File: config.mk
export PLATFORM = ihp-sg13g2
export DESIGN_NAME = imm_ext_pipe
export DESIGN_NICKNAME = d
export VERILOG_FILES = /design/src/rtl/imm_ext_pipe.sv
export SDC_FILE = /design/constraint.sdc
export NUM_CORES = 1
export LEC_CHECK = 0
export BUFFER_PORTS_ARGS = -buffer_cell sg13g2_buf_2
export CORE_ASPECT_RATIO = 1.1
export CORE_UTILIZATION = 40
export DETAILED_ROUTE_END_ITERATION = 6
export MAX_ROUTING_LAYER = Metal4
export PLACE_DENSITY_LB_ADDON = 0.12
export SLEW_MARGIN = 10
export SYNTH_ARGS = -nofsm -noshare
export SYNTH_HDL_FRONTEND = slang
export SYNTH_SLANG_ARGS = --single-unit
File: constraint.sdc
create_clock -name clk -period 1.3 [get_ports clk]
set_clock_uncertainty 0.2 [all_clocks]
set_input_delay 0.065 -clock clk [delete_from_list [all_inputs] [get_ports clk]]
set_output_delay 0.065 -clock clk [all_outputs]
set_load 0.05 [all_outputs]
File: src/rtl/imm_ext_pipe.sv
// Registered immediate extender for the decode->execute boundary.
// Five extension modes, valid/ready on both sides, 2-entry skid for full throughput.

// state | meaning
// EMPTY | no entry held, imm_out not valid
// ONE   | main register holds the oldest entry, skid empty
// FULL  | main and skid both hold entries, input stalled
module imm_ext_pipe #(
   parameter int IN_W  = 16,
   parameter int OUT_W = 32,
   parameter int CNT_W = 8
) (
   input  logic             clk,
   input  logic             rst,
   input  logic             in_valid,
   output logic             in_ready,
   input  logic [IN_W-1:0]  imm_in,
   input  logic [2:0]       ext_op,
   output logic             out_valid,
   input  logic             out_ready,
   output logic [OUT_W-1:0] imm_out,
   output logic             out_err,
   output logic             err_sticky,
   output logic [CNT_W-1:0] err_cnt
);

   localparam int PAD = OUT_W - IN_W;

   // Encoding is {main valid, skid valid}; 01 never occurs.
   typedef enum logic [1:0] {
      EMPTY = 2'b00,
      ONE   = 2'b10,
      FULL  = 2'b11
   } state_t;

   state_t           state;
   logic [OUT_W-1:0] m_data, s_data;
   logic             m_err, s_err;
   logic [OUT_W-1:0] ext_data, zero_ext, sign_ext;
   logic             ext_err;
   logic             accept, issue;

   always_comb begin
      zero_ext = {{PAD{1'b0}}, imm_in};
      sign_ext = {{PAD{imm_in[IN_W-1]}}, imm_in};
      ext_data = '0;
      ext_err  = 1'b0;
      case (ext_op)
         3'b000:  ext_data = zero_ext;
         3'b001:  ext_data = sign_ext;
         3'b010:  ext_data = {imm_in, {PAD{1'b0}}};
         3'b011:  ext_data = sign_ext << 2;
         3'b100:  ext_data = zero_ext << 2;
         default: ext_err  = 1'b1;
      endcase
   end

   // in_ready depends only on registered state, never on out_ready.
   assign in_ready  = ~state[0];
   assign out_valid = state[1];
   assign imm_out   = m_data;
   assign out_err   = m_err;
   assign accept    = in_valid & in_ready;
   assign issue     = out_valid & out_ready;

   always_ff @(posedge clk) begin
      if (rst) begin
         state      <= EMPTY;
         m_data     <= '0;
         m_err      <= 1'b0;
         s_data     <= '0;
         s_err      <= 1'b0;
         err_sticky <= 1'b0;
         err_cnt    <= '0;
      end else begin
         case (state)
            EMPTY: begin
               if (accept) begin
                  m_data <= ext_data;
                  m_err  <= ext_err;
                  state  <= ONE;
               end
            end
            ONE: begin
               if (accept && issue) begin
                  m_data <= ext_data;
                  m_err  <= ext_err;
               end else if (accept) begin
                  s_data <= ext_data;
                  s_err  <= ext_err;
                  state  <= FULL;
               end else if (issue) begin
                  state  <= EMPTY;
               end
            end
            FULL: begin
               if (issue) begin
                  m_data <= s_data;
                  m_err  <= s_err;
                  state  <= ONE;
               end
            end
            default: state <= EMPTY;
         endcase

         if (accept && ext_err) begin
            err_sticky <= 1'b1;
            if (!(&err_cnt))
               err_cnt <= err_cnt + CNT_W'(1'b1);
         end
      end
   end

endmodule
==> metrics.md, run 1 <==
| Metric | Value |
|---|---|
| Status | finished, violations left |
| Failing checks | negative hold slack, max-fanout violations |
| Root Driver | buf_8 |
| Yosys reg bits | 77 |
| Worst IR Drop VDD | 0.0107 V |
| Count leader, synth | dfrbpq_1 |
| Layout cell share with drive strength beyond 1 | 0.197 |
| Min-Delay Path Class | in2reg |
| I/O pin cnt | 67 |
| DR vias | 4273 |
| Crit-path max FO | 8 |
| Post-synth top area share | 0.475 |
| Final worst-path cycle share | 0.974 |
| Max-slew headroom | 0.899 |
| Antenna viol nets, final | 0 |
| Count of cell types in the netlist | 32 |
| Commonest cells in the netlist | dfrbpq_1, a21oi_1, a22oi_1 |
| Drt wl/cell | 24.4 um |
| Die footprint | 31000 sq um |
| Fillers | 1083 |
| Placed Area | 9310 sq um |
| Achievable frequency | 790 MHz |
| Total CTS buffers | 17 |
| Vias in the first global route | 4299 |
| Leak pwr | 591 nW |
| Mapped Area | 7940 sq um |
| Slew Viols, Final | 0 |
| Gpl congestion | 0.661 |
| Max-fanout violation count | 1 |
| Dominant synthesized flop cell | dfrbpq_1 |
| Post-layout power | 6.83 mW |
| Clock sink count | 77 |
| Port buffer count | 66 |
| Finished Cell Area | 10900 sq um |
| YS warnings | 1 |
| Initial antenna violation count | 0 |
| Core area | 19200 sq um |
| Final worst slack | 0.0336 ns |
| Post-route DRC violation count | 0 |
| Hpwl dp | 13600 um |
| Cell Count, Final, Fillers Out | 745 |
| Max capacitance violation total | 0 |
| Total track usage | 0.114 |
| Clock Latency Late Sink | 0.29 ns |
| Via-to-Cell Ratio | 5.74 |
| PwrDens | 625 nW/um^2 |
| Final core utilization | 0.568 |
| Starting DRC count in detailed routing | 201 |
| WL final | 18100 um |
| # diodes | 0 |
| Num tapcells | 0 |
| First-pass GRT wire length | 28700 um |
| H-tree depth | 4 |
| WP data required | 1.27 ns |
| Synthesized area per cell | 16.0 sq um |
| Placed cell count | 670 |
| Clock-pin slew on the worst setup and hold paths | 0.03 ns |
| Seq/Total Area, Yosys | 0.475 |
| DRT Pass-1 Iters | 4 |
| Die width | 169 um |
| WP data arrival | 1.23 ns |
| Post-route minimum period | 1.27 ns |
| Crit Path Category | in2reg |
| # setup viols final | 0 |
| DIE HEIGHT | 183 um |
| Clk buf depth | 2 |
| Final hold violations | 1 |
| Dpl ws | -0.0534 ns |
| Area growth, synth to finish | 37.5% |
| Layout Nets | 756 |
| Worst-Margin Slew | 0.254 ns |
| Synth top area cells | dfrbpq_1, a21oi_1, a22oi_1 |
| Critical Path Start Type | input pin |
| Pin count of the biggest net entering global routing | 17 |
| Mapped Cells | 497 |
| Min Hold Slack | -0.00500 ns |
| GR Overflow Total | 0 |
| Initial Util | 0.413 |
| FP Rows | 38 |
| CTS tree | built |
| Largest area contributor in the netlist | dfrbpq_1 |
| Crit. End Element | flop |
-- kinds of logic (layout without fill, tap and decap cells) --
family	Yosys count	in the layout	synth area share
flip-flops	77	77	0.475
buffers and inverters	72	244	0.0880
AO/OA/AOI/OAI	182	182	0.245
multiplexers	4	4	0.00914
AND/OR/NAND/NOR	161	161	0.182
other	1	77	0.000914
-- critical path: stages --
cell           delay [ns]
dlygate4sd3_1        0.36
buf_2                0.09
nand2b_2             0.13
buf_8                0.09
nor2_2               0.12
buf_4                0.15
buf_8                0.09
o21ai_1              0.06
a21oi_1              0.08
-- metal layers --
metal,part of all wire,vias to the layer above,wire length (um),GRT usage
Metal5,0,-,0,-
Metal3,0.43,128,7790,0.125
Metal1,-,2247,-,-
Metal2,0.53,1898,9650,0.210
Metal4,0.039,0,705,0.00219
-- area by class of cell --
class                      instances  area, sq um  area share
sequential                        77         3780       0.346
multi-input combinational        347         3480       0.319
timing repair buffer             192         2140       0.196
clock buffer                      28          829      0.0759
tie                               77          559      0.0512
inverter                          21          116      0.0106
clock inverter                     3         16.3     0.00150
-- where the power goes --
group	internal, mW	switching [mW]
Combinational	0.300	0.407
Sequential	3.33	0.0329
Clock	1.94	0.818
-- layout by cell type, fill, tap and decap left out, types with 7 or more instances in the layout --
cell type,netlist,layout
a21o_1,16,16
a21oi_1,70,70
a221oi_1,29,29
a22oi_1,42,42
and2_1,23,22
buf_1,13,59
buf_16,1,16
buf_2,24,86
buf_4,9,12
buf_8,4,13
dfrbpq_1,77,72
dlygate4sd3_1,0,34
inv_1,20,23
nand2_1,41,40
nand2b_1,26,25
nand3_1,12,12
nor2_1,10,10
nor2b_1,19,18
o21ai_1,25,25
or2_1,7,7
tiehi,1,77
-- per-stage QoR --
stage / hold slack (ns) / setup TNS, ns
after floorplan: -0.0257 / 0
after global placement: 0.0872 / 0
after detailed placement: 0.0900 / -0.115
after CTS: -0.0178 / 0
after global routing: 0.0287 / -0.0136
final: -0.00500 / 0
-- timing repair --
action	4_1_cts	5_1_grt
pin swaps	1	7
hold endpoints to repair	53	1
resized for setup	3	23
setup buffers	3	7
hold buffers	33	1
endpoints found under the setup margin	18	58
-- path summary, 6_finish.rpt --
check	slack (ns)	start	endpoint	cells after the start
worst min-delay path	-0.005	ext_op[2]	s_err	4
worst min register to register	0.09	s_err	s_err	2
worst max-delay path	0.03	out_ready	s_data[5]	9
worst max register to register	0.05	state[1]	imm_out[2]	5
-- sequential cells by signal, summed over array words and instances (netlist names) --
name and count:
s_data 32, s_err 1, out_err 1, state 2, imm_out 32, err_sticky 1, err_cnt 8
(Power assumes the default switching activity.)
==> run 2: changes to the inputs <==
GPL_TIMING_DRIVEN = 0   (was unset)
==> metrics.md, run 2 (synthesis gave the netlist of run 1 again) <==
| Metric | Value |
|---|---|
| Status | finished, violations left |
| Failing checks | max-fanout violations, negative setup slack |
| DRT Pass-1 Iters | 5 (+1) |
| Initial Util | 0.413 (unchanged) |
| Num tapcells | 0 (unchanged) |
| Area of the multi-input gates | 3600 sq um (+3.4%) |
| Final worst slack | -0.0624 ns (-0.0960 ns) |
| Clock network power share | 0.396 (-0.008) |
| Unrepaired setup endpoints after global routing | true |
| Max capacitance violation total | 0 (unchanged) |
| PwrDens | 584 nW/um^2 (-6.5%) |
| Post-layout power | 7.02 mW (+2.8%) |
| Max-slew headroom | 0.853 (-0.0462) |
| Core area | 19200 sq um (unchanged) |
| Commonest non-fill, non-tap cells in the layout | buf_2, tiehi, dfrbpq_1, buf_1, a21oi_1 |
| Layout Nets | 783 (+3.6%) |
| Slew Viols, Final | 0 (unchanged) |
| Finished Cell Area | 12000 sq um (+9.9%) |
| WL final | 20900 um (+15%) |
| Crit. End Element | flop |
| Initial antenna violation count | 0 (unchanged) |
| # setup viols final | 23 (+23) |
| I/O pin cnt | 67 (unchanged) |
| Layout cell share with drive strength beyond 1 | 0.250 (+0.0524) |
| Comb pwr share | 0.125 (+0.021) |
| Clock Latency Late Sink | 0.31 ns (+0.02 ns) |
| DIE HEIGHT | 183 um (unchanged) |
| Via-to-Cell Ratio | 5.92 (+3.3%) |
| GR Overflow Total | 0 (unchanged) |
| DR vias | 4579 (+7.2%) |
| WP data required | 1.28 ns (about the same) |
| First-pass GRT wire length | 30600 um (+6.5%) |
| Sw Ratio | 0.189 (+0.00420) |
| H-tree depth | 4 (unchanged) |
| Pin count of the biggest net entering global routing | 17 (unchanged) |
| Most common library cell in the layout ignoring fill and taps | buf_2 |
| Clk buf depth | 2 (unchanged) |
| Hpwl dp | 15400 um (+14%) |
| Clock sink count | 77 (unchanged) |
| Total track usage | 0.123 (+0.00909) |
| Area growth, synth to finish | 51.2% |
| Clock-pin slew on the worst setup and hold paths | 0.03 ns (about the same) |
| Vias in the first global route | 4548 (+5.8%) |
| # diodes | 0 (unchanged) |
| FP Rows | 38 (unchanged) |
| Drt wl/cell | 27.1 um (+11%) |
| Total CTS buffers | 17 (unchanged) |
| Worst IR Drop VDD | 0.00950 V (-12%) |
| Critical Path Start Type | flop |
| Crit-path max FO | 7 (-1) |
| WP data arrival | 1.34 ns (+0.11 ns) |
| Setup_tns | -0.491 ns (-0.491 ns) |
| Crit Path Category | reg2reg |
| Fillers | 1004 (-7.3%) |
| Port buffer count | 64 (-3.0%) |
| Leak pwr | 554 nW (-6.1%) |
| Post-route DRC violation count | 0 (unchanged) |
| Post-route minimum period | 1.36 ns (+0.0960 ns) |
| Final worst-path cycle share | 1.05 (+0.0738) |
| Dpl ws | -0.590 ns (-0.537 ns) |
| Final core utilization | 0.624 (+0.0563) |
| Final hold violations | 0 (-1) |
| Sequential cell area | 3780 sq um (unchanged) |
| Worst-Margin Slew | 0.369 ns (+0.116 ns) |
| Min-Delay Path Class | in2reg |
| Switch Pwr | 1.32 mW (+5.1%) |
| Placed Area | 9390 sq um (+0.82%) |
| Die width | 169 um (unchanged) |
| Die footprint | 31000 sq um (unchanged) |
| CTS tree | built |
| Achievable frequency | 734 MHz (-7.0%) |
| Root Driver | buf_8 |
| Max-fanout violation count | 1 (unchanged) |
| Antenna viol nets, final | 0 (unchanged) |
| Internal | 5.69 mW (+2.3%) |
| Starting DRC count in detailed routing | 308 (+53%) |
| Sequential share of power | 0.479 (-0.013) |
| Gpl congestion | 0.679 (+2.7%) |
## run 2: path summary, 6_finish.rpt
kind | depth (start not counted) | end | slack (ns) | start
worst max register to register | 9 | s_data[1] | -0.06 | state[0]
worst min-delay path | 5 | imm_out[4] | 0.007 | ext_op[1]
worst min register to register | 2 | imm_out[1] | 0.10 | imm_out[1]
worst max-delay path | 9 | s_data[1] | -0.06 | state[0]
## run 2: worst max-delay path, stage by stage, from the launching register on
cell	delay, ns
dfrbpq_2	0.20
nand2b_1	0.11
buf_8	0.09
nor2_2	0.10
buf_8	0.11
buf_16	0.07
buf_1	0.08
buf_1	0.08
nand3_1	0.10
a21oi_1	0.07
## run 2: through the flow
| stage | std cells | hold WS (ns) |
|---|---|---|
| 2_1_floorplan | 573 | -0.0257 |
| 3_3_place_gp | 637 | 0.0865 |
| 3_5_place_dp | 679 | 0.0898 |
| 4_1_cts | 742 | -0.193 |
| 5_1_grt | 773 | 0.0127 |
| 6_report | 773 | 0.00740 |
## run 2: area by class of cell
type                    instances  area share
clock inverters                 3     0.00136
repair buffers                174       0.196
tie cells                      77      0.0465
plain buffers                  45      0.0623
inverters                      21     0.00967
clock buffers                  29      0.0697
flip-flops and latches         77       0.315
multi-input cells             347       0.300
## run 2: timing repair
item                       CTS  global route
hold buffers                22             8
pin swaps                   10            30
setup buffers               13            25
setup endpoints to repair   63            61
resized for setup           65            68
hold endpoints to repair    43             7
## run 2: power by group through the flow
stage | combinational (mW) | clock [mW] | sequential (mW)
6_report | 0.878 | 2.78 | 3.36
2_1_floorplan | 0.311 | 0 | 3.49
4_1_cts | 0.739 | 2.82 | 3.36
3_5_place_dp | 0.636 | 0 | 3.39
5_1_grt | 0.938 | 2.95 | 3.36
3_3_place_gp | 0.602 | 0 | 3.38
## run 2: layer usage
metal / share of wire / vias to the layer above / global-route usage / wire (um)
Metal3: 0.40 / 158 / 0.130 / 8450
Metal2: 0.55 / 2119 / 0.233 / 11500
Metal5: 0 / - / - / 0
Metal1: - / 2302 / - / -
Metal4: 0.047 / 0 / 0.00335 / 976
==> run 3: changes to the inputs <==
CAP_MARGIN = 20   (was unset)
CORE_UTILIZATION = 53   (was 40)
SLEW_MARGIN = 30   (was 10)
==> metrics.md, run 3 (synthesis gave the netlist of run 1 again) <==
| Metric | Value |
|---|---|
| Routed wire length on Metal4 | 2310 um (+140%) |
| Pin count of the biggest net entering global routing | 17 (unchanged) |
| Crit-path max FO | 8 (+1) |
| Final worst slack | -0.0825 ns (-0.0201 ns) |
| Vias in the first global route | 4529 (-0.42%) |
| Post-route DRC violation count | 0 (unchanged) |
| I/O pin cnt | 67 (unchanged) |
| Initial antenna violation count | 0 (unchanged) |
| Antenna viol nets, final | 0 (unchanged) |
| Failing checks | negative hold slack, max-fanout violations, negative setup slack |
| DR vias | 4897 (+6.9%) |
| Total track usage | 0.154 (+0.0313) |
| Leak pwr | 287 nW (-48%) |
| Clock Latency Late Sink | 0.33 ns (+0.02 ns) |
| Crit-path cells | nand2b_1 > buf_8 > nand2b_2 > buf_8 > buf_16 > a221oi_1 > a21o_1 |
| WL final | 21700 um (+3.7%) |
| WP data required | 1.32 ns (+0.04 ns) |
| Comb pwr share | 0.149 (+0.024) |
| Internal | 4.77 mW (-16%) |
| Slew Viols, Final | 0 (unchanged) |
| Placed cell count | 678 (-0.15%) |
| Drt wl/cell | 28.1 um (+3.8%) |
| Max capacitance violation total | 0 (unchanged) |
| Achievable frequency | 723 MHz (-1.5%) |
| Placed Area | 9380 sq um (about the same) |
| Clock-pin slew on the worst setup and hold paths | 0.04 ns (about the same) |
| Initial Util | 0.548 (+0.135) |
| Die footprint | 24800 sq um (-20%) |
| Crit path largest cell delay | 0.21 ns (about the same) |
| Crit. End Element | flop |
| Core area | 14500 sq um (-25%) |
| Crit Path Category | reg2reg |
| Clock network power share | 0.287 (-0.109) |
| # setup viols final | 32 (+39%) |
| Final core utilization | 0.799 (+0.175) |
| Fillers | 568 (-43%) |
| Cell mode on critical path | buf_8 |
| DRT Pass-1 Iters | 4 (-1) |
| First-pass GRT wire length | 30900 um (+0.85%) |
| Layout cell share with drive strength beyond 1 | 0.253 (+0.00291) |
| Hpwl dp | 14900 um (-3.2%) |
| Starting DRC count in detailed routing | 491 (+59%) |
| Gpl congestion | 0.646 (-4.9%) |
| Total CTS buffers | 17 (unchanged) |
| PwrDens | 514 nW/um^2 (-12%) |
| Finished Cell Area | 11600 sq um (-3.5%) |
| Final hold violations | 2 (+2) |
| Worst-Margin Slew | 0.335 ns (-0.0346 ns) |
| Post-route minimum period | 1.38 ns (+0.0201 ns) |
| Metal2 Wirelength | 11100 um (-3.5%) |
| Max-slew headroom | 0.866 (+0.0138) |
| Switch Pwr | 1.18 mW (-11%) |
| Sequential share of power | 0.563 (+0.084) |
| Min-Delay Path Class | in2reg |
| CP max-delay cell | dfrbpq_2 |
| Min Hold Slack | -0.186 ns (-0.193 ns) |
| Sequential cell area | 3780 sq um (unchanged) |
| Layout Nets | 782 (-0.13%) |
| WP data arrival | 1.40 ns (+0.06 ns) |
| H-tree depth | 4 (unchanged) |
| Num tapcells | 0 (unchanged) |
| Final worst-path cycle share | 1.06 (+0.0155) |
| Commonest non-fill, non-tap cells in the layout | buf_2, tiehi, dfrbpq_1, buf_1, a21oi_1 |
| Clk buf depth | 2 (unchanged) |
| DIE HEIGHT | 163 um (-11%) |
| Clock sink count | 77 (unchanged) |
| CTS tree | built |
| Die width | 152 um (-10%) |
| Area growth, synth to finish | 45.9% |
| Wire length on Metal3 | 8290 um (-1.9%) |
| Max-fanout violation count | 1 (unchanged) |
| Critical Path Start Type | flop |
| Cell Count, Final, Fillers Out | 772 (-0.13%) |
| Status | finished, violations left |
| Worst IR Drop VDD | 0.00977 V (+2.8%) |
| Most common library cell in the layout ignoring fill and taps | buf_2 |
| # diodes | 0 (unchanged) |
| GR Overflow Total | 0 (unchanged) |
| Port buffer count | 64 (unchanged) |
| Area of the multi-input gates | 3600 sq um (unchanged) |
| FP Rows | 33 (-13%) |
| Root Driver | buf_4 |
| Via-to-Cell Ratio | 6.34 (+7.1%) |
| Sw Ratio | 0.199 (+0.0102) |
| Dpl ws | -0.575 ns (+0.0150 ns) |
| Unrepaired setup endpoints after global routing | true |
==> run 3: routing by layer <==
metal,track usage,share of wire,vias up
Metal5,-,0,-
Metal4,0.0117,0.11,0
Metal3,0.149,0.38,371
Metal2,0.304,0.51,2232
Metal1,-,-,2294
==> run 3: metrics by stage <==
stage / power [mW] / setup TNS (ns)
CTS: 5.85 / -0.0610
global placement: 3.97 / -0.203
floorplan: 3.80 / 0
finish: 5.95 / -1.11
detailed placement: 4.01 / -19.68
global route: 6.14 / -5.17
==> run 3: critical path: cells and delay by family (launching register included) <==
kind	cells	cell delay, ns
and+or+nand+nor	2	0.25
DFF	1	0.21
buffers and inverters	3	0.27
AOI/OAI and AO/OA	2	0.33
==> run 3: power groups by stage <==
stage | clock [mW] | sequential, mW | combinational (mW)
after floorplan | 0 | 3.49 | 0.311
after global placement | 0 | 3.38 | 0.589
after detailed placement | 0 | 3.38 | 0.630
after CTS | 1.73 | 3.35 | 0.763
after global routing | 1.84 | 3.36 | 0.940
final | 1.71 | 3.35 | 0.888
==> run 3: area by class of cell <==
cell class	count	share of cell area
multi-input cells	347	0.311
tie cells	77	0.0482
inverters	21	0.0102
plain buffers	46	0.0672
clock buffers	29	0.0414
clock inverters	3	0.00141
flip-flops and latches	77	0.326
repair buffers	172	0.194
==> run 3: repair_timing <==
item	CTS	global route
pin swaps	10	25
setup endpoints to repair	64	62
hold endpoints to repair	55	4
setup buffers	12	21
gates resized for setup	64	69
hold buffers	32	1
==> run 3: final timing paths <==
path	from	to	slack, ns	cells past startpoint
hold / removal	in_valid	imm_out[16]	-0.19	4
setup / recovery	state[0]	imm_out[11]	-0.08	7
setup reg to reg	state[0]	imm_out[11]	-0.08	7
hold reg to reg	s_data[0]	s_data[0]	0.10	2
